This design was run with a modified .lib file in place of the original IHP SG13G2 PDK's. Gate delays, capacitances and power were changed (see the excerpt below), so these are not the results of the original IHP SG13G2. The PDK's .lef, .gds and wire RC files are unchanged.

File: config.mk
export PLATFORM = ihp-sg13g2
export DESIGN_NAME = adder_pipe
export DESIGN_NICKNAME = d
export VERILOG_FILES = /design/src/rtl/adder_pipe.sv
export SDC_FILE = /design/constraint.sdc
export NUM_CORES = 1
export LEC_CHECK = 0
export ABC_AREA = 0
export BUFFER_PORTS_ARGS = -buffer_cell sg13g2_buf_2
export CAP_MARGIN = 20
export CORE_UTILIZATION = 38
export CTS_BUF_LIST = sg13g2_buf_4 sg13g2_buf_8
export CTS_CLUSTER_SIZE = 7
export DETAILED_ROUTE_END_ITERATION = 10
export GPL_ROUTABILITY_DRIVEN = 0
export GPL_TIMING_DRIVEN = 1
export LIB_FILES = /design/modified/sg13g2_stdcell_typ_1p20V_25C.lib
export PLACE_DENSITY = 0.55
export SLEW_MARGIN = 20
export SYNTH_ARGS = -nofsm -noshare
export SYNTH_HDL_FRONTEND = slang
export SYNTH_SLANG_ARGS = --single-unit
File: constraint.sdc
create_clock -name clk -period 6.88 [get_ports clk]
set_clock_uncertainty 0.05 [all_clocks]
set_input_delay 1.72 -clock clk [delete_from_list [all_inputs] [get_ports clk]]
set_output_delay 1.72 -clock clk [all_outputs]
set_load 0.01 [all_outputs]
File: src/rtl/adder_pipe.sv
// Pipelined add/sub/accumulate unit with valid/ready handshake and global stall.
// Optional build macro ADDER_SAT_EN: clamps ACC/SUB results and reports it on sat.
module adder_pipe #(
  parameter int DATA_WIDTH = 32,
  parameter int LATENCY    = 2
) (
  input  logic                  clk,
  input  logic                  rst_n,
  input  logic                  in_valid,
  output logic                  in_ready,
  input  logic [1:0]            op,
  input  logic [DATA_WIDTH-1:0] a,
  input  logic [DATA_WIDTH-1:0] b,
  output logic                  out_valid,
  input  logic                  out_ready,
  output logic [DATA_WIDTH:0]   y,
  output logic                  sat
);

  localparam int YW = DATA_WIDTH + 1;

  localparam logic [1:0] OP_ADD = 2'b00;
  localparam logic [1:0] OP_SUB = 2'b01;
  localparam logic [1:0] OP_ACC = 2'b10;
  localparam logic [1:0] OP_CLR = 2'b11;

  logic                advance;
  logic                accept;
  logic [YW-1:0]       acc_q;
  logic [YW-1:0]       acc_next;
  logic [YW-1:0]       res_p0;
  logic [LATENCY-1:0]  vld_p;
  logic [YW-1:0]       y_p [LATENCY];

`ifdef ADDER_SAT_EN
  logic                sat_p0;
  logic [LATENCY-1:0]  sat_p;

  function automatic logic [YW-1:0] sat_acc(input logic [YW:0] sum);
    return sum[YW] ? {YW{1'b1}} : sum[YW-1:0];
  endfunction

  function automatic logic [YW-1:0] sat_sub(input logic [DATA_WIDTH-1:0] x,
                                            input logic [DATA_WIDTH-1:0] z);
    return (x < z) ? '0 : ({1'b0, x} - {1'b0, z});
  endfunction
`endif

  // One global stall: everything moves only when the output slot is free or being taken.
  assign advance  = !out_valid || out_ready;
  assign in_ready = advance;
  assign accept   = in_valid && advance;

  // Stage 0: compute the result and the next accumulator from the accepted beat.
  always_comb begin
    acc_next = acc_q;
    res_p0   = '0;
`ifdef ADDER_SAT_EN
    sat_p0   = 1'b0;
`endif
    case (op)
      OP_ADD: res_p0 = {1'b0, a} + {1'b0, b};
`ifdef ADDER_SAT_EN
      OP_SUB: begin
        res_p0 = sat_sub(a, b);
        sat_p0 = (a < b);
      end
      OP_ACC: begin
        acc_next = sat_acc({1'b0, acc_q} + {2'b00, a});
        sat_p0   = ({1'b0, acc_q} + {2'b00, a}) > {1'b0, {YW{1'b1}}};
        res_p0   = acc_next;
      end
`else
      OP_SUB: res_p0 = {1'b0, a} - {1'b0, b};
      OP_ACC: begin
        acc_next = acc_q + {1'b0, a};
        res_p0   = acc_next;
      end
`endif
      OP_CLR: begin
        acc_next = '0;
        res_p0   = '0;
      end
      default: res_p0 = '0;
    endcase
  end

  // Stages 1..LATENCY: the accumulator commits at accept, results shift under the global stall.
  always_ff @(posedge clk or negedge rst_n) begin
    if (!rst_n) begin
      acc_q <= '0;
      vld_p <= '0;
      for (int i = 0; i < LATENCY; i++) y_p[i] <= '0;
`ifdef ADDER_SAT_EN
      sat_p <= '0;
`endif
    end else begin
      if (accept) acc_q <= acc_next;
      if (advance) begin
        vld_p[0] <= accept;
        y_p[0]   <= res_p0;
`ifdef ADDER_SAT_EN
        sat_p[0] <= sat_p0;
`endif
        for (int i = 1; i < LATENCY; i++) begin
          vld_p[i] <= vld_p[i-1];
          y_p[i]   <= y_p[i-1];
`ifdef ADDER_SAT_EN
          sat_p[i] <= sat_p[i-1];
`endif
        end
      end
    end
  end

  assign out_valid = vld_p[LATENCY-1];
  assign y         = y_p[LATENCY-1];
`ifdef ADDER_SAT_EN
  assign sat       = sat_p[LATENCY-1];
`else
  assign sat       = 1'b0;
`endif

endmodule
File: ihp-sg13g2_excerpts/config.mk
# Some lines of ihp-sg13g2/config.mk
# The design's config.mk overrides what is set with ?=.
export DONT_USE_CELLS += \
sg13g2_lgcp_1 \
sg13g2_sighold \
sg13g2_slgcp_1 \
sg13g2_dfrbp_2
export IO_PLACER_V ?= Metal2
export IO_PLACER_H ?= Metal3
export CORE_MARGIN ?= 17.5
export PLACE_DENSITY ?= 0.65
export MIN_ROUTING_LAYER    ?= Metal2
export MAX_ROUTING_LAYER    ?= Metal5
File: ihp-sg13g2_excerpts/tech.lef
# Some lines of ihp-sg13g2/lef/sg13g2_tech.lef
LAYER Metal2
  TYPE ROUTING ;
  DIRECTION VERTICAL ;
  PITCH 0.48 ;
  WIDTH 0.20 ;
END Metal2
LAYER Metal3
  TYPE ROUTING ;
  DIRECTION HORIZONTAL ;
  PITCH 0.42 ;
  WIDTH 0.20 ;
END Metal3
LAYER Metal4
  TYPE ROUTING ;
  DIRECTION VERTICAL ;
  PITCH 0.48 ;
  WIDTH 0.20 ;
END Metal4
LAYER Metal5
  TYPE ROUTING ;
  DIRECTION HORIZONTAL ;
  PITCH 0.42 ;
  WIDTH 0.20 ;
END Metal5
# Some lines of ihp-sg13g2/lef/sg13g2_stdcell.lef
SITE CoreSite
  CLASS CORE ;
  SIZE 0.48 BY 3.78 ;
END CoreSite
File: ihp-sg13g2_excerpts/setRC.tcl
# Some lines of ihp-sg13g2/setRC.tcl
# kohm/um and pF/um, for estimates until the routed wires are extracted.
set_layer_rc -layer Metal2 -resistance 2.53519E-03 -capacitance 1.69121E-04
set_layer_rc -layer Metal3 -resistance 1.54329E-03 -capacitance 1.82832E-04
set_layer_rc -layer Metal4 -resistance 6.31424E-04 -capacitance 1.66454E-04
set_layer_rc -layer Metal5 -resistance 6.84051E-04 -capacitance 8.57431E-05
set_wire_rc -signal -resistance 2.07259E-03 -capacitance 1.73072E-04
set_wire_rc -clock -resistance 2.48603E-03 -capacitance 1.44812E-04
File: ihp-sg13g2_excerpts/modified/cells.lib
/* modified .lib: these are not the original PDK's values */
/* Excerpt of the modified library that the flow read. Cells: for some kinds of gate, the type with
   the most instances after synthesis (run 1). Some cells of the worst setup path after synthesis
   (run 1) are included. Delay tables are given for some arcs of that path, cut to the rows and
   columns near its slews and loads. Where several tables fit an arc's edges, the slowest sets its
   delay; tables that set no delay on this path are left out. The other tables are samples, cut to
   their first index points. Other cells, attributes and tables are omitted. */
/* /design/modified/sg13g2_stdcell_typ_1p20V_25C.lib (modified) */
library (sg13g2_stdcell_typ_1p20V_25C) {
  delay_model : table_lookup;
  capacitive_load_unit (1,pf);
  leakage_power_unit : "1pW";
  time_unit : "1ns";
  voltage_unit : "1V";
  nom_voltage : 1.2;
  power_lut_template (POWER_7x7ds1) {
    variable_1 : input_transition_time;
    variable_2 : total_output_net_capacitance;
  }
  lu_table_template (TIMING_DELAY_7x7ds1) {
    variable_1 : input_net_transition;
    variable_2 : total_output_net_capacitance;
  }
  power_lut_template (passive_POWER_7x1ds1) {
    variable_1 : input_transition_time;
  }
  cell (sg13g2_a21o_2) {
    area : 14.5152;
    pin (X) {
      direction : "output";
      function : "((A1*A2)+B1)";
      timing () {
        related_pin : "A2";
        timing_sense : positive_unate;
        timing_type : combinational;
        when : "!B1";
        cell_rise (TIMING_DELAY_7x7ds1) {
          index_1 ("0.0966, 0.174, 0.3294");
          index_2 ("0.001, 0.0468, 0.078");
          values ( \
            "0.199891, 0.325375, 0.396437", \
            "0.241052, 0.368791, 0.440143", \
            "0.303411, 0.436378, 0.507301" \
          );
        }
      }
    }
    pin (A1) {
      direction : "input";
      capacitance : 0.00359443;
    }
    pin (A2) {
      direction : "input";
      capacitance : 0.00358655;
    }
    pin (B1) {
      direction : "input";
      capacitance : 0.00340818;
    }
  }
  cell (sg13g2_a21oi_1) {
    area : 9.072;
    cell_leakage_power : 117.911;
    pin (Y) {
      direction : "output";
      function : "!((A1*A2)+B1)";
    }
    pin (A1) {
      direction : "input";
      capacitance : 0.00373726;
    }
    pin (A2) {
      direction : "input";
      capacitance : 0.00378137;
    }
    pin (B1) {
      direction : "input";
      capacitance : 0.00356908;
    }
  }
  cell (sg13g2_and2_1) {
    area : 9.072;
    cell_leakage_power : 227.056;
    pin (X) {
      direction : "output";
      function : "(A*B)";
      timing () {
        related_pin : "A";
        timing_sense : positive_unate;
        timing_type : combinational;
        cell_rise (TIMING_DELAY_7x7ds1) {
          index_1 ("0.0186, 0.0966");
          index_2 ("0.001, 0.0234");
          values ( \
            "0.0835348, 0.170203", \
            "0.124094, 0.211989" \
          );
        }
      }
    }
    pin (A) {
      direction : "input";
      capacitance : 0.00330533;
    }
    pin (B) {
      direction : "input";
      capacitance : 0.00329696;
    }
  }
  cell (sg13g2_buf_1) {
    area : 7.2576;
    cell_leakage_power : 163.269;
    pin (X) {
      direction : "output";
      function : "A";
    }
    pin (A) {
      direction : "input";
      capacitance : 0.0027387;
    }
  }
  cell (sg13g2_buf_4) {
    area : 14.5152;
    pin (X) {
      direction : "output";
      function : "A";
      timing () {
        related_pin : "A";
        timing_sense : positive_unate;
        timing_type : combinational;
        cell_fall (TIMING_DELAY_7x7ds1) {
          index_1 ("0.174, 0.3294");
          index_2 ("0.001, 0.0936, 0.156");
          values ( \
            "0.148185, 0.228267, 0.270557", \
            "0.189976, 0.275823, 0.31826" \
          );
        }
      }
    }
    pin (A) {
      direction : "input";
      capacitance : 0.0044796;
    }
  }
  cell (sg13g2_dfrbpq_1) {
    area : 48.9888;
    cell_leakage_power : 612.619;
    pin (Q) {
      direction : "output";
      function : "IQ";
      timing () {
        related_pin : "CLK";
        timing_sense : non_unate;
        timing_type : rising_edge;
        cell_rise (TIMING_DELAY_7x7ds1) {
          index_1 ("0.0186, 0.0966");
          index_2 ("0.001, 0.0234");
          values ( \
            "0.292303, 0.41431", \
            "0.362561, 0.485643" \
          );
        }
      }
    }
    pin (CLK) {
      direction : "input";
      capacitance : 0.0026035;
      internal_power () {
        rise_power (passive_POWER_7x1ds1) {
          index_1 ("0.0186, 0.0966, 0.174");
          values ( \
            "0.00994212, 0.00959445, 0.00961821" \
          );
        }
      }
    }
    pin (D) {
      direction : "input";
      capacitance : 0.00133444;
    }
    pin (RESET_B) {
      direction : "input";
      capacitance : 0.00478146;
    }
    ff (IQ,IQN) {
      clear : "RESET_B'";
      clocked_on : "CLK";
      next_state : "D";
    }
  }
  cell (sg13g2_inv_1) {
    area : 5.4432;
    cell_leakage_power : 65.5233;
    pin (Y) {
      direction : "output";
      function : "!(A)";
      timing () {
        related_pin : "A";
        timing_sense : negative_unate;
        timing_type : combinational;
        cell_rise (TIMING_DELAY_7x7ds1) {
          index_1 ("0.0186, 0.0966, 0.174");
          index_2 ("0.001, 0.0234");
          values ( \
            "0.0357826, 0.147721", \
            "0.0693101, 0.221639", \
            "0.0860592, 0.280192" \
          );
        }
      }
    }
    pin (A) {
      direction : "input";
      capacitance : 0.0031542;
    }
  }
  cell (sg13g2_mux2_1) {
    area : 18.144;
    cell_leakage_power : 234.022;
    pin (X) {
      direction : "output";
      function : "(!S*A0)+(S*A1)";
      timing () {
        related_pin : "A0";
        timing_sense : positive_unate;
        timing_type : combinational;
        cell_rise (TIMING_DELAY_7x7ds1) {
          index_1 ("0.0186, 0.0966");
          index_2 ("0.001, 0.0234");
          values ( \
            "0.0847611, 0.160528", \
            "0.122863, 0.198986" \
          );
        }
      }
    }
    pin (A0) {
      direction : "input";
      capacitance : 0.00367033;
    }
    pin (A1) {
      direction : "input";
      capacitance : 0.00380769;
    }
    pin (S) {
      direction : "input";
      capacitance : 0.00666641;
    }
  }
  cell (sg13g2_nand2_1) {
    area : 7.2576;
    cell_leakage_power : 89.3702;
    pin (Y) {
      direction : "output";
      function : "!(A*B)";
    }
    pin (A) {
      direction : "input";
      capacitance : 0.00253962;
    }
    pin (B) {
      direction : "input";
      capacitance : 0.00262075;
    }
  }
  cell (sg13g2_nand4_1) {
    area : 10.8864;
    pin (Y) {
      direction : "output";
      function : "!(A*B*C*D)";
      timing () {
        related_pin : "C";
        timing_sense : negative_unate;
        timing_type : combinational;
        cell_fall (TIMING_DELAY_7x7ds1) {
          index_1 ("0.0186, 0.0966, 0.174, 0.3294, 0.6408, 1.263");
          index_2 ("0.001, 0.0234");
          values ( \
            "0.160755, 0.521941", \
            "0.212825, 0.582817", \
            "0.249209, 0.635735", \
            "0.302951, 0.730782", \
            "0.375233, 0.892814", \
            "0.469655, 1.14642" \
          );
        }
      }
    }
    pin (A) {
      direction : "input";
      capacitance : 0.00252651;
    }
    pin (B) {
      direction : "input";
      capacitance : 0.0026491;
    }
    pin (C) {
      direction : "input";
      capacitance : 0.00266558;
    }
    pin (D) {
      direction : "input";
      capacitance : 0.00263942;
    }
  }
  cell (sg13g2_nor2_1) {
    area : 7.2576;
    cell_leakage_power : 82.0943;
    pin (Y) {
      direction : "output";
      function : "!(A+B)";
    }
    pin (A) {
      direction : "input";
      capacitance : 0.00304068;
    }
    pin (B) {
      direction : "input";
      capacitance : 0.00291906;
    }
  }
  cell (sg13g2_nor4_2) {
    area : 21.7728;
    pin (Y) {
      direction : "output";
      function : "!(A+B+C+D)";
      timing () {
        related_pin : "C";
        timing_sense : negative_unate;
        timing_type : combinational;
        cell_rise (TIMING_DELAY_7x7ds1) {
          index_1 ("0.0186, 0.0966, 0.174");
          index_2 ("0.001, 0.0468");
          values ( \
            "0.168341, 0.674371", \
            "0.211904, 0.722437", \
            "0.241187, 0.767127" \
          );
        }
      }
    }
    pin (A) {
      direction : "input";
      capacitance : 0.00575888;
    }
    pin (B) {
      direction : "input";
      capacitance : 0.00571716;
    }
    pin (C) {
      direction : "input";
      capacitance : 0.00567206;
    }
    pin (D) {
      direction : "input";
      capacitance : 0.00553397;
    }
  }
  cell (sg13g2_o21ai_1) {
    area : 9.072;
    cell_leakage_power : 201.358;
    pin (Y) {
      direction : "output";
      function : "!((A1+A2)*B1)";
      timing () {
        related_pin : "A2";
        timing_sense : negative_unate;
        timing_type : combinational;
        cell_rise (TIMING_DELAY_7x7ds1) {
          index_1 ("0.0966, 0.174");
          index_2 ("0.001, 0.0234");
          values ( \
            "0.146789, 0.420827", \
            "0.181265, 0.478948" \
          );
        }
      }
      internal_power () {
        related_pin : "B1";
        rise_power (POWER_7x7ds1) {
          index_1 ("0.0186, 0.0966, 0.174");
          index_2 ("0.001, 0.0234, 0.039");
          values ( \
            "0.00132913, 0.00173218, 0.0017262", \
            "0.00120876, 0.00154695, 0.00157753", \
            "0.00132513, 0.00143342, 0.00154043" \
          );
        }
      }
    }
    pin (A1) {
      direction : "input";
      capacitance : 0.00370871;
    }
    pin (A2) {
      direction : "input";
      capacitance : 0.00367466;
    }
    pin (B1) {
      direction : "input";
      capacitance : 0.00353059;
    }
  }
  cell (sg13g2_or2_1) {
    area : 9.072;
    cell_leakage_power : 163.151;
    pin (X) {
      direction : "output";
      function : "(A+B)";
      timing () {
        related_pin : "B";
        timing_sense : positive_unate;
        timing_type : combinational;
        cell_rise (TIMING_DELAY_7x7ds1) {
          index_1 ("0.0186, 0.0966, 0.174");
          index_2 ("0.001, 0.0234");
          values ( \
            "0.0720232, 0.162586", \
            "0.119183, 0.210708", \
            "0.148754, 0.241442" \
          );
        }
      }
    }
    pin (A) {
      direction : "input";
      capacitance : 0.00239469;
    }
    pin (B) {
      direction : "input";
      capacitance : 0.00222821;
    }
  }
  cell (sg13g2_tielo) {
    area : 7.2576;
    cell_leakage_power : 96.0277;
    pin (L_LO) {
      direction : "output";
      function : "0";
    }
  }
  cell (sg13g2_xnor2_1) {
    area : 14.5152;
    cell_leakage_power : 186.976;
    pin (Y) {
      direction : "output";
      function : "!(A^B)";
      timing () {
        related_pin : "B";
        timing_sense : non_unate;
        timing_type : combinational;
        cell_rise (TIMING_DELAY_7x7ds1) {
          index_1 ("0.0966, 0.174, 0.3294");
          index_2 ("0.001, 0.0234");
          values ( \
            "0.0860006, 0.246494", \
            "0.106233, 0.285567", \
            "0.133617, 0.353968" \
          );
        }
      }
      internal_power () {
        related_pin : "B";
        rise_power (POWER_7x7ds1) {
          index_1 ("0.0186, 0.0966");
          index_2 ("0.001, 0.0234, 0.039");
          values ( \
            "0.00572736, 0.00570355, 0.00557361", \
            "0.00548458, 0.00559809, 0.0055705" \
          );
        }
      }
    }
    pin (A) {
      direction : "input";
      capacitance : 0.00522826;
    }
    pin (B) {
      direction : "input";
      capacitance : 0.00473213;
    }
  }
}
Results with the modified .lib:
# --- The excerpt's cells in the synthesized netlist (run 1) ---
synth_cells_by_type:
  columns: ["cell", "count", "area_um2"]
  rows:
  - ["o21ai_1", 164, 1487.8]
  - ["nand2_1", 132, 958.0]
  - ["buf_1", 111, 805.6]
  - ["xnor2_1", 105, 1524.1]
  - ["dfrbpq_1", 101, 4947.9]
  - ["nor2_1", 96, 696.7]
  - ["a21oi_1", 84, 762.0]
  - ["inv_1", 61, 332.0]
  - ["mux2_1", 44, 798.3]
  - ["and2_1", 32, 290.3]
  - ["or2_1", 23, 208.7]
  - ["nand4_1", 12, 130.6]
  - ["nor4_2", 5, 108.9]
  - ["a21o_2", 1, 14.5]
  - ["buf_4", 1, 14.5]
  - ["tielo", 1, 7.3]
  - ["types not in the excerpt (21)", 324, 3750.4]
  - ["all cells", 1297, 16837.7]

# --- Cell delays on the worst setup path before layout (run 1) ---
# Ideal clock, no wire load.
synth_path_start:
  path_kind: "input to register"
  port_arrival_ns: 1.7200
synth_arcs:
  columns: ["cell", "pins", "edges", "in_slew_ns", "load_cap_pF", "cell_delay_ns", "out_arrival_ns"]
  rows:
  - ["buf_8", "A -> X", "fall -> fall", 0.0000, 0.0256, 0.0747, 1.7947]
  - ["nor4_2", "D -> Y", "fall -> rise", 0.0292, 0.0257, 0.3968, 2.1915]
  - ["nand4_1", "C -> Y", "rise -> fall", 0.5012, 0.0043, 0.4129, 2.6044]
  - ["buf_4", "A -> X", "fall -> fall", 0.2716, 0.0262, 0.1972, 2.8017]
  - ["nor4_2", "C -> Y", "fall -> rise", 0.0533, 0.0140, 0.3314, 3.1331]
  - ["a21oi_2", "A2 -> Y", "rise -> fall", 0.3344, 0.0113, 0.2345, 3.3676]
  - ["xnor2_1", "B -> Y", "fall -> rise", 0.1446, 0.0128, 0.1892, 3.5568]
  - ["or2_1", "B -> X", "rise -> rise", 0.1700, 0.0088, 0.1796, 3.7364]
  - ["nand4_1", "C -> Y", "rise -> fall", 0.0695, 0.0036, 0.2373, 3.9737]
  - ["a22oi_1", "B1 -> Y", "fall -> rise", 0.2114, 0.0070, 0.2540, 4.2277]
  - ["nand3b_1", "A_N -> Y", "rise -> rise", 0.2029, 0.0077, 0.2742, 4.5018]
  - ["a22oi_1", "A2 -> Y", "rise -> fall", 0.1458, 0.0035, 0.1670, 4.6688]
  - ["o21ai_1", "A2 -> Y", "fall -> rise", 0.0996, 0.0124, 0.2886, 4.9574]
  - ["a21o_2", "A2 -> X", "rise -> rise", 0.2730, 0.0086, 0.3025, 5.2599]
  - ["a221oi_1", "B2 -> Y", "rise -> fall", 0.0744, 0.0032, 0.1307, 5.3905]
  - ["a21o_1", "B1 -> X", "fall -> fall", 0.1591, 0.0086, 0.2644, 5.6549]
  - ["a221oi_1", "C1 -> Y", "fall -> rise", 0.0747, 0.0126, 0.2726, 5.9276]
  - ["nor3_2", "C -> Y", "rise -> fall", 0.3667, 0.0035, 0.1428, 6.0704]
  - ["o21ai_1", "A2 -> Y", "fall -> rise", 0.1209, 0.0027, 0.1794, 6.2498]
  - ["nand4_1", "B -> Y", "rise -> fall", 0.1322, 0.0025, 0.2402, 6.4900]
  - ["nand3_1", "A -> Y", "fall -> rise", 0.1608, 0.0013, 0.1228, 6.6128]
synth_capture:
  t_arrival_ns: 6.6128
  required_time_ns: 6.5667
  slack_ns: -0.0460

Results with the modified .lib:
==> summary.md, run 1 <==
| Metric | Value |
|---|---|
| CP Capture Type | `flip-flop` |
| First-pass GRT wire length | `60400 µm` |
| Most used cell along the critical path | `buf_2` |
| TritonCTS Buffers | `17` |
| Mux contribution to synthesized area | `4.860%` |
| # fillers | `between 2000 and 3000` |
| Syn avg cell area | `12.98 µm²` |
| Setup slack, reg-to-reg | `roughly 1.3 ns` |
| Clock power share | `15.7%` |
| Hold Vio Cnt, Final | `0` |
| Core Util, Final | `about 45%` |
| FF+latch count, synth | `101` |
| Overall Power | `roughly 2200 µW` |
| Worst-Skew Late Latency | `roughly 0.3 ns` |
| Largest net degree at the start of global routing | `17` |
| RSZ-0062 raised after global routing | `true` |
| Sequential area share after synthesis | `between 20% and 30%` |
| HPWL Detailed | `between 30000 and 40000 µm` |
| Hold Crit Class | `flip-flop to flip-flop` |
| Top cell type's share of synthesized area | `29.39%` |
| VDD IR max | `between 5000 and 6000 µV` |
| Tap cell count | `0` |
| Status | `complete, but fails checks` |
| Worst setup path class | `primary input to flip-flop` |
| Sequential power share | `48.6%` |
| Nets | `around 1700` |
| Clock sink total | `roughly 100` |
| Simple-gate share of the synthesized area | `about a quarter` |
| Area grow syn2layout | `17.14%` |
| Die width | `between 200 and 250 µm` |
| Wire per inst | `roughly 24 µm` |
| IO Count | `between 100 and 150` |
| Die Y | `around 250 µm` |
| Max incr delay on CP | `roughly 0.4 ns` |
| Antenna viol nets, final | `0` |
| Critical Path RT | `6.88 ns` |
| Total negative slack | `-0.05250 ns` |
| Fmax | `~140 MHz` |
| Most used DFF post-synth | `dfrbpq_1` |
| WP data arrival | `between 6 and 7 ns` |
| Most common cell in the netlist | `o21ai_1` |
| Min Hold Slack | `about 0.47 ns` |
| Worst setup SP type | `primary input` |
| Psw | `about 740 µW` |
| Period Utilization, post-route | `100.3%` |
| Post-Place Cells | `1542` |
| Synth warn | `1` |
| Failing checks | `max-fanout violations, negative setup slack` |
| Max-cap violations | `0` |
| Total iterations of the first detailed-routing run | `4` |
| Starting DRC count in detailed routing | `slightly below 500` |
| GRT Util Overall | `8.287%` |
| Pins over their slew limit | `0` |
| Critical path peak fanout | `5` |
| Vias | `between 9000 and 10000` |
| DRC | `0` |
| DR vias/cell | `slightly below 6` |
| Mapped Area | `16840 µm²` |
| Post-Route WL | `roughly 38000 µm` |
| Cells after synthesis | `roughly 1300` |
| Pwr dens | `113.6 nW/µm²` |
| Clock Root Buffer | `buf_8` |
| Die area | `around 60000 µm²` |
| Slew @ Worst Pin | `around 0.66 ns` |
| Initial Util | `38.53%` |
| Xor and xnor area share after synthesis | `around an eighth` |
| CTS tree | `built` |
| Initial antenna violation count | `0` |
| Comb pwr share | `between 30 and 40%` |
| H-tree levels | `4` |
| Vias in the first global route | `9661` |
| Cell internal pwr | `approximately 1500 µW` |
| Top cells by area, synth | `dfrbpq_1, xnor2_1, o21ai_1, nand2_1, buf_1` |
| Fin crit period | `around 6.9 ns` |
| Reg clk slew, reported paths | `roughly 0.04 ns` |
| Max clock buf depth | `2` |
| IO buf count | `around 100` |
| Non-Filler Instances | `1598` |
| Share of cells above drive strength 1 | `between 10% and 20%` |
| Normalized max-slew margin | `73.63%` |
| # diodes | `0` |
| Largest family of logic cells by synthesized area | `simple AND/OR/NAND/NOR gates` |
| Max-fanout violation count | `1` |
| Setup slack after layout | `-0.01929 ns` |
| Top post-synthesis cells by count | `o21ai_1, nand2_1, buf_1` |
| Yosys cell types | `37` |
| Std-Cell Rows | `55` |
| Yosys top cell by area | `dfrbpq_1` |
| CP max stage cell | `nand4_1` |
| Core region area | `43710 µm²` |
| Sw Ratio | `roughly 33%` |
| Endpoints failing setup | `3` |
| Syn Nets | `approximately 1400` |
| LEAKAGE | `between 2 and 2.5 µW` |
| Gr ovfl total | `0` |
| Complex-gate fraction of the synthesized area | `21.03%` |
## kinds of logic (layout without fill, tap and decap cells)
logic type,after synthesis,count (layout)
AOI/OAI and AO/OA,352,352
xor gates and xnor gates,154,154
buffers and inverters,193,494
DFF,101,101
and+or+nand+nor,451,451
other,1,1
muxes,45,45
## layer usage
layer | wire [µm] | GRT usage, % | share of wire [%] | up-vias
Metal1 | - | - | - | 5082
Metal2 | 18620 | 18.81 | 49 | 4216
Metal3 | 18800 | 14.69 | 49 | 156
Metal4 | 806 | 0 | 2.1 | 2
Metal5 | 2 | 0 | 0.0052 | -
## flip-flops by register name, indices dropped and copies added, names as in the netlist
name / cells
y: 33
vld_p: 2
y_p: 33
acc_q: 33
## cell usage in the layout, fill, tap and decap left out, drive strengths merged
master / count
or2: 23
mux2: 45
inv: 72
and3: 11
nand3: 38
or3: 7
or4: 4
nand3b: 5
a221oi: 27
and2: 32
nand2b: 29
nand2: 134
nor3: 30
tielo: 1
a21oi: 88
dfrbpq: 101
nand4: 12
xor2: 49
and4: 7
nor2b: 13
a21o: 26
nor2: 96
xnor2: 105
a22oi: 47
o21ai: 164
nor4: 10
buf: 422
## through the flow
stage | worst slack [ns] | cell area, µm²
floorplan | -0.04604 | 16840
global placement | -0.3674 | 18840
detailed placement | -0.4364 | 18840
CTS | 0.003166 | 19430
global route | -0.4693 | 19730
finish | -0.01929 | 19730
## repair_timing
| item | 4_1_cts | 5_1_grt |
|---|---|---|
| setup buffers | 15 | 13 |
| endpoints found under the hold margin | 0 | 0 |
| gates cloned | 0 | 0 |
| setup endpoints to repair | 4 | 15 |
| resized for setup | 3 | 28 |
| pin swaps | 22 | 45 |
| hold buffers | 0 | 0 |
## critical path: cells and delay by family
kind | cells | cell delay [ns]
AOI/OAI and AO/OA | 8 | 1.39
muxes | 1 | 0.25
buffers and inverters | 9 | 1.49
and+or+nand+nor | 10 | 2.07
## power groups by stage
| stage | registers, µW | clock network, µW | logic [µW] |
|---|---|---|---|
| final | 1090 | 351 | 801 |
| after global routing | 1110 | 374 | 902 |
| after CTS | 1090 | 356 | 787 |
| after detailed placement | 1100 | 0 | 781 |
| after global placement | 1100 | 0 | 769 |
| after floorplan | 1040 | 0 | 576 |
## final cells by class
cell class / instances / area, µm² / area share, %
repair buffers: 405 / 3369 / 17.08
flip-flops and latches: 101 / 4948 / 25.08
inverters: 61 / 333.9 / 1.692
clock inverters: 11 / 59.88 / 0.3035
clock buffers: 17 / 401.0 / 2.033
tie cells: 1 / 7.258 / 0.03679
multi-input cells: 1002 / 10610 / 53.77
## path summary, 6_finish.rpt
kind,from,to,cells after the start
max reg2reg,acc_q[0],y_p[65],23
max,b[0],y_p[65],28
min,y_p[40],y[7],1
max in group asynchronous,rst_n,acc_q[9],4
min reg2reg,y_p[40],y[7],1
min in group asynchronous,rst_n,y[24],1
(Power assumes the default switching activity.)
==> run 2, diff against run 1 <==
--- a/config.mk
+++ b/config.mk
@@ -8,6 +8,7 @@
 export ABC_AREA = 0
 export BUFFER_PORTS_ARGS = -buffer_cell sg13g2_buf_2
 export CAP_MARGIN = 20
+export CORE_ASPECT_RATIO = 0.5
 export CORE_UTILIZATION = 38
 export CTS_BUF_LIST = sg13g2_buf_4 sg13g2_buf_8
 export CTS_CLUSTER_SIZE = 7
@@ -15,6 +16,7 @@
 export GPL_ROUTABILITY_DRIVEN = 0
 export GPL_TIMING_DRIVEN = 1
 export LIB_FILES = /design/modified/sg13g2_stdcell_typ_1p20V_25C.lib
+export MAX_ROUTING_LAYER = Metal4
 export PLACE_DENSITY = 0.55
 export SLEW_MARGIN = 20
 export SYNTH_ARGS = -nofsm -noshare
Results with the modified .lib:
==> run 2 against run 1 <==
  * The flow still finishes with violations (max-fanout violations, negative setup slack)
  * Core utilization increased by 0.65 points
  * Critical path depth decreased by 3
  * Sequential cell count unchanged
  * Critical endpoint unchanged
  * Final cell count increased by 1.5%
  * Count of clock-buffer cells in the layout unchanged
==> summary.md, run 2 (synthesized netlist as in run 1, its figures left out) <==
| Metric | Value |
|---|---|
| Status | `complete, but fails checks` |
| Failing checks | `max-fanout violations, negative setup slack` |
| Antenna viol nets, final | `0` |
| CP max stage cell | `nor4_2` |
| Most used cell along the critical path | `o21ai_1` |
| Vias in the first global route | `roughly 9700` |
| Reg clk slew, reported paths | `0.04 ns` |
| Max Used Layer | `Metal4` |
| Tap cell count | `0` |
| Area grow syn2layout | `19.08%` |
| DRT Metal2 WL | `21500 µm` |
| Core region area | `~44000 µm²` |
| Critical Path RT | `~6.9 ns` |
| CTS tree | `built` |
| Clock sink total | `slightly above 100` |
| Die area | `around 61000 µm²` |
| CP Capture Type | `flip-flop` |
| Share of cells above drive strength 1 | `approximately 13%` |
| Metal3 wire len | `between 15000 and 20000 µm` |
| Clock Root Buffer | `buf_8` |
| HPWL Detailed | `between 30000 and 40000 µm` |
| Fmax | `around 140 MHz` |
| Period Utilization, post-route | `101.2%` |
| Critical path peak fanout | `7` |
| GRT Util Overall | `11.29%` |
| Initial Util | `between 30% and 40%` |
| Metal4 WL | `1288 µm` |
| IO buf count | `around 100` |
| Worst setup SP type | `primary input` |
| Max clock buf depth | `2` |
| Normalized max-slew margin | `just under 70%` |
| Setup slack after layout | `-0.08536 ns` |
| First-pass GRT wire length | `about 61000 µm` |
| Hold Crit Class | `flip-flop to flip-flop` |
| Gr ovfl total | `0` |
| Most common cell after layout, fill and taps aside | `buf_1` |
| DRC | `0` |
| Hold Vio Cnt, Final | `0` |
| Std-Cell Rows | `39` |
| Max incr delay on CP | `around 0.33 ns` |
| Starting DRC count in detailed routing | `about 560` |
| Worst setup path class | `primary input to flip-flop` |
| Core Util, Final | `between 40% and 50%` |
| Pins over their slew limit | `0` |
| Die Y | `between 150 and 200 µm` |
| Max-cap violations | `0` |
| Die width | `about 330 µm` |
| Wire per inst | `approximately 24 µm` |
| Hold depth | `1` |
| RSZ-0062 raised after global routing | `true` |
| LEAKAGE | `about 2.5 µW` |
| Post-Route WL | `about 39000 µm` |
| Slew @ Worst Pin | `a little under 0.8 ns` |
| Final instance area | `~20000 µm²` |
| TritonCTS Buffers | `17` |
| Hold buffers post-CTS | `0` |
| Total iterations of the first detailed-routing run | `5` |
| IO Count | `around 110` |
| Highest-count cells in the layout ignoring fill and taps | `buf_1, o21ai_1, nand2_1, buf_2, xnor2_1` |
| # fillers | `approximately 2800` |
| Nets | `about 1700` |
| Endpoints failing setup | `3` |
| Worst-Skew Late Latency | `about 0.3 ns` |
| WP data arrival | `roughly 6.9 ns` |
| Placed cell areas | `18840 µm²` |
| Setup slack, reg-to-reg | `between 1 and 1.5 ns` |
| H-tree levels | `4` |
| Pwr dens | `112.6 nW/µm²` |
| DR vias/cell | `5.996` |
| Fin crit period | `approximately 7 ns` |
| Largest net degree at the start of global routing | `17` |
| VDD IR max | `roughly 1500 µV` |
| Vias | `slightly below 10000` |
| Worst Reg2Reg Path Length in Cells | `26` |
| Initial antenna violation count | `0` |
| # diodes | `0` |
| Max-fanout violation count | `1` |
## run 2: cell count changes in the layout (fill, tap and decap cells not counted), sizes merged
| cell | delta |
|---|---|
| buf | +24 |
## run 2: final timing paths
kind	startpoint	to
setup reg to reg	acc_q[0]	y_p[59]
hold reg to reg	y_p[58]	y[25]
max in group asynchronous	rst_n	y[25]
setup / recovery	b[3]	y_p[65]
hold / removal	y_p[58]	y[25]
min in group asynchronous	rst_n	y[1]
## run 2: power breakdown
group,internal (µW),switching (µW),total [µW]
clock,200,153,355
combinational,347,469,816
sequential,964,122,1090
total,1510,744,2260
## run 2: per-layer routing
layer   up-vias  GRT usage [%]
Metal4        0        0.07855
Metal5        -              -
Metal2     4344          21.24
Metal1     5144              -
Metal3      238          12.26
## run 2: worst max-delay path, delay by kind of cell
family | cells | cell delay, ns
AND/OR/NAND/NOR | 7 | 1.83
buffers and inverters | 7 | 1.06
AO/OA/AOI/OAI | 10 | 2.11
multiplexers | 1 | 0.19
## run 2: final cells by class
class                   count  area (µm²)  area share (%)
multi-input cells        1002       10680           53.28
flip-flops and latches    101        4948           24.67
repair buffers            429        3622           18.06
clock buffers              17       401.0           2.000
inverters                  61       332.0           1.656
clock inverters            11       59.88          0.2986
tie cells                   1       7.258         0.03619
## run 2: what timing repair did
| item | in CTS | in global routing |
|---|---|---|
| pin swaps | 35 | 38 |
| endpoints found under the setup margin | 4 | 14 |
| setup buffers | 20 | 33 |
| gates resized for setup | 24 | 31 |
## run 2: through the flow
stage / setup TNS [ns] / power (µW) / hold slack (ns) / std cells / setup slack (ns)
6_report: -0.1661 / 2257 / 0.4812 / 1622 / -0.08536
3_3_place_gp: -2.087 / 1848 / 0.4657 / 1542 / -0.5988
4_1_cts: -0.06388 / 2241 / 0.4912 / 1590 / -0.05494
3_5_place_dp: -2.814 / 1868 / 0.4657 / 1542 / -0.6259
2_1_floorplan: -0.04604 / 1613 / 0.4447 / 1297 / -0.04604
5_1_grt: -2.045 / 2405 / 0.5085 / 1622 / -0.4765
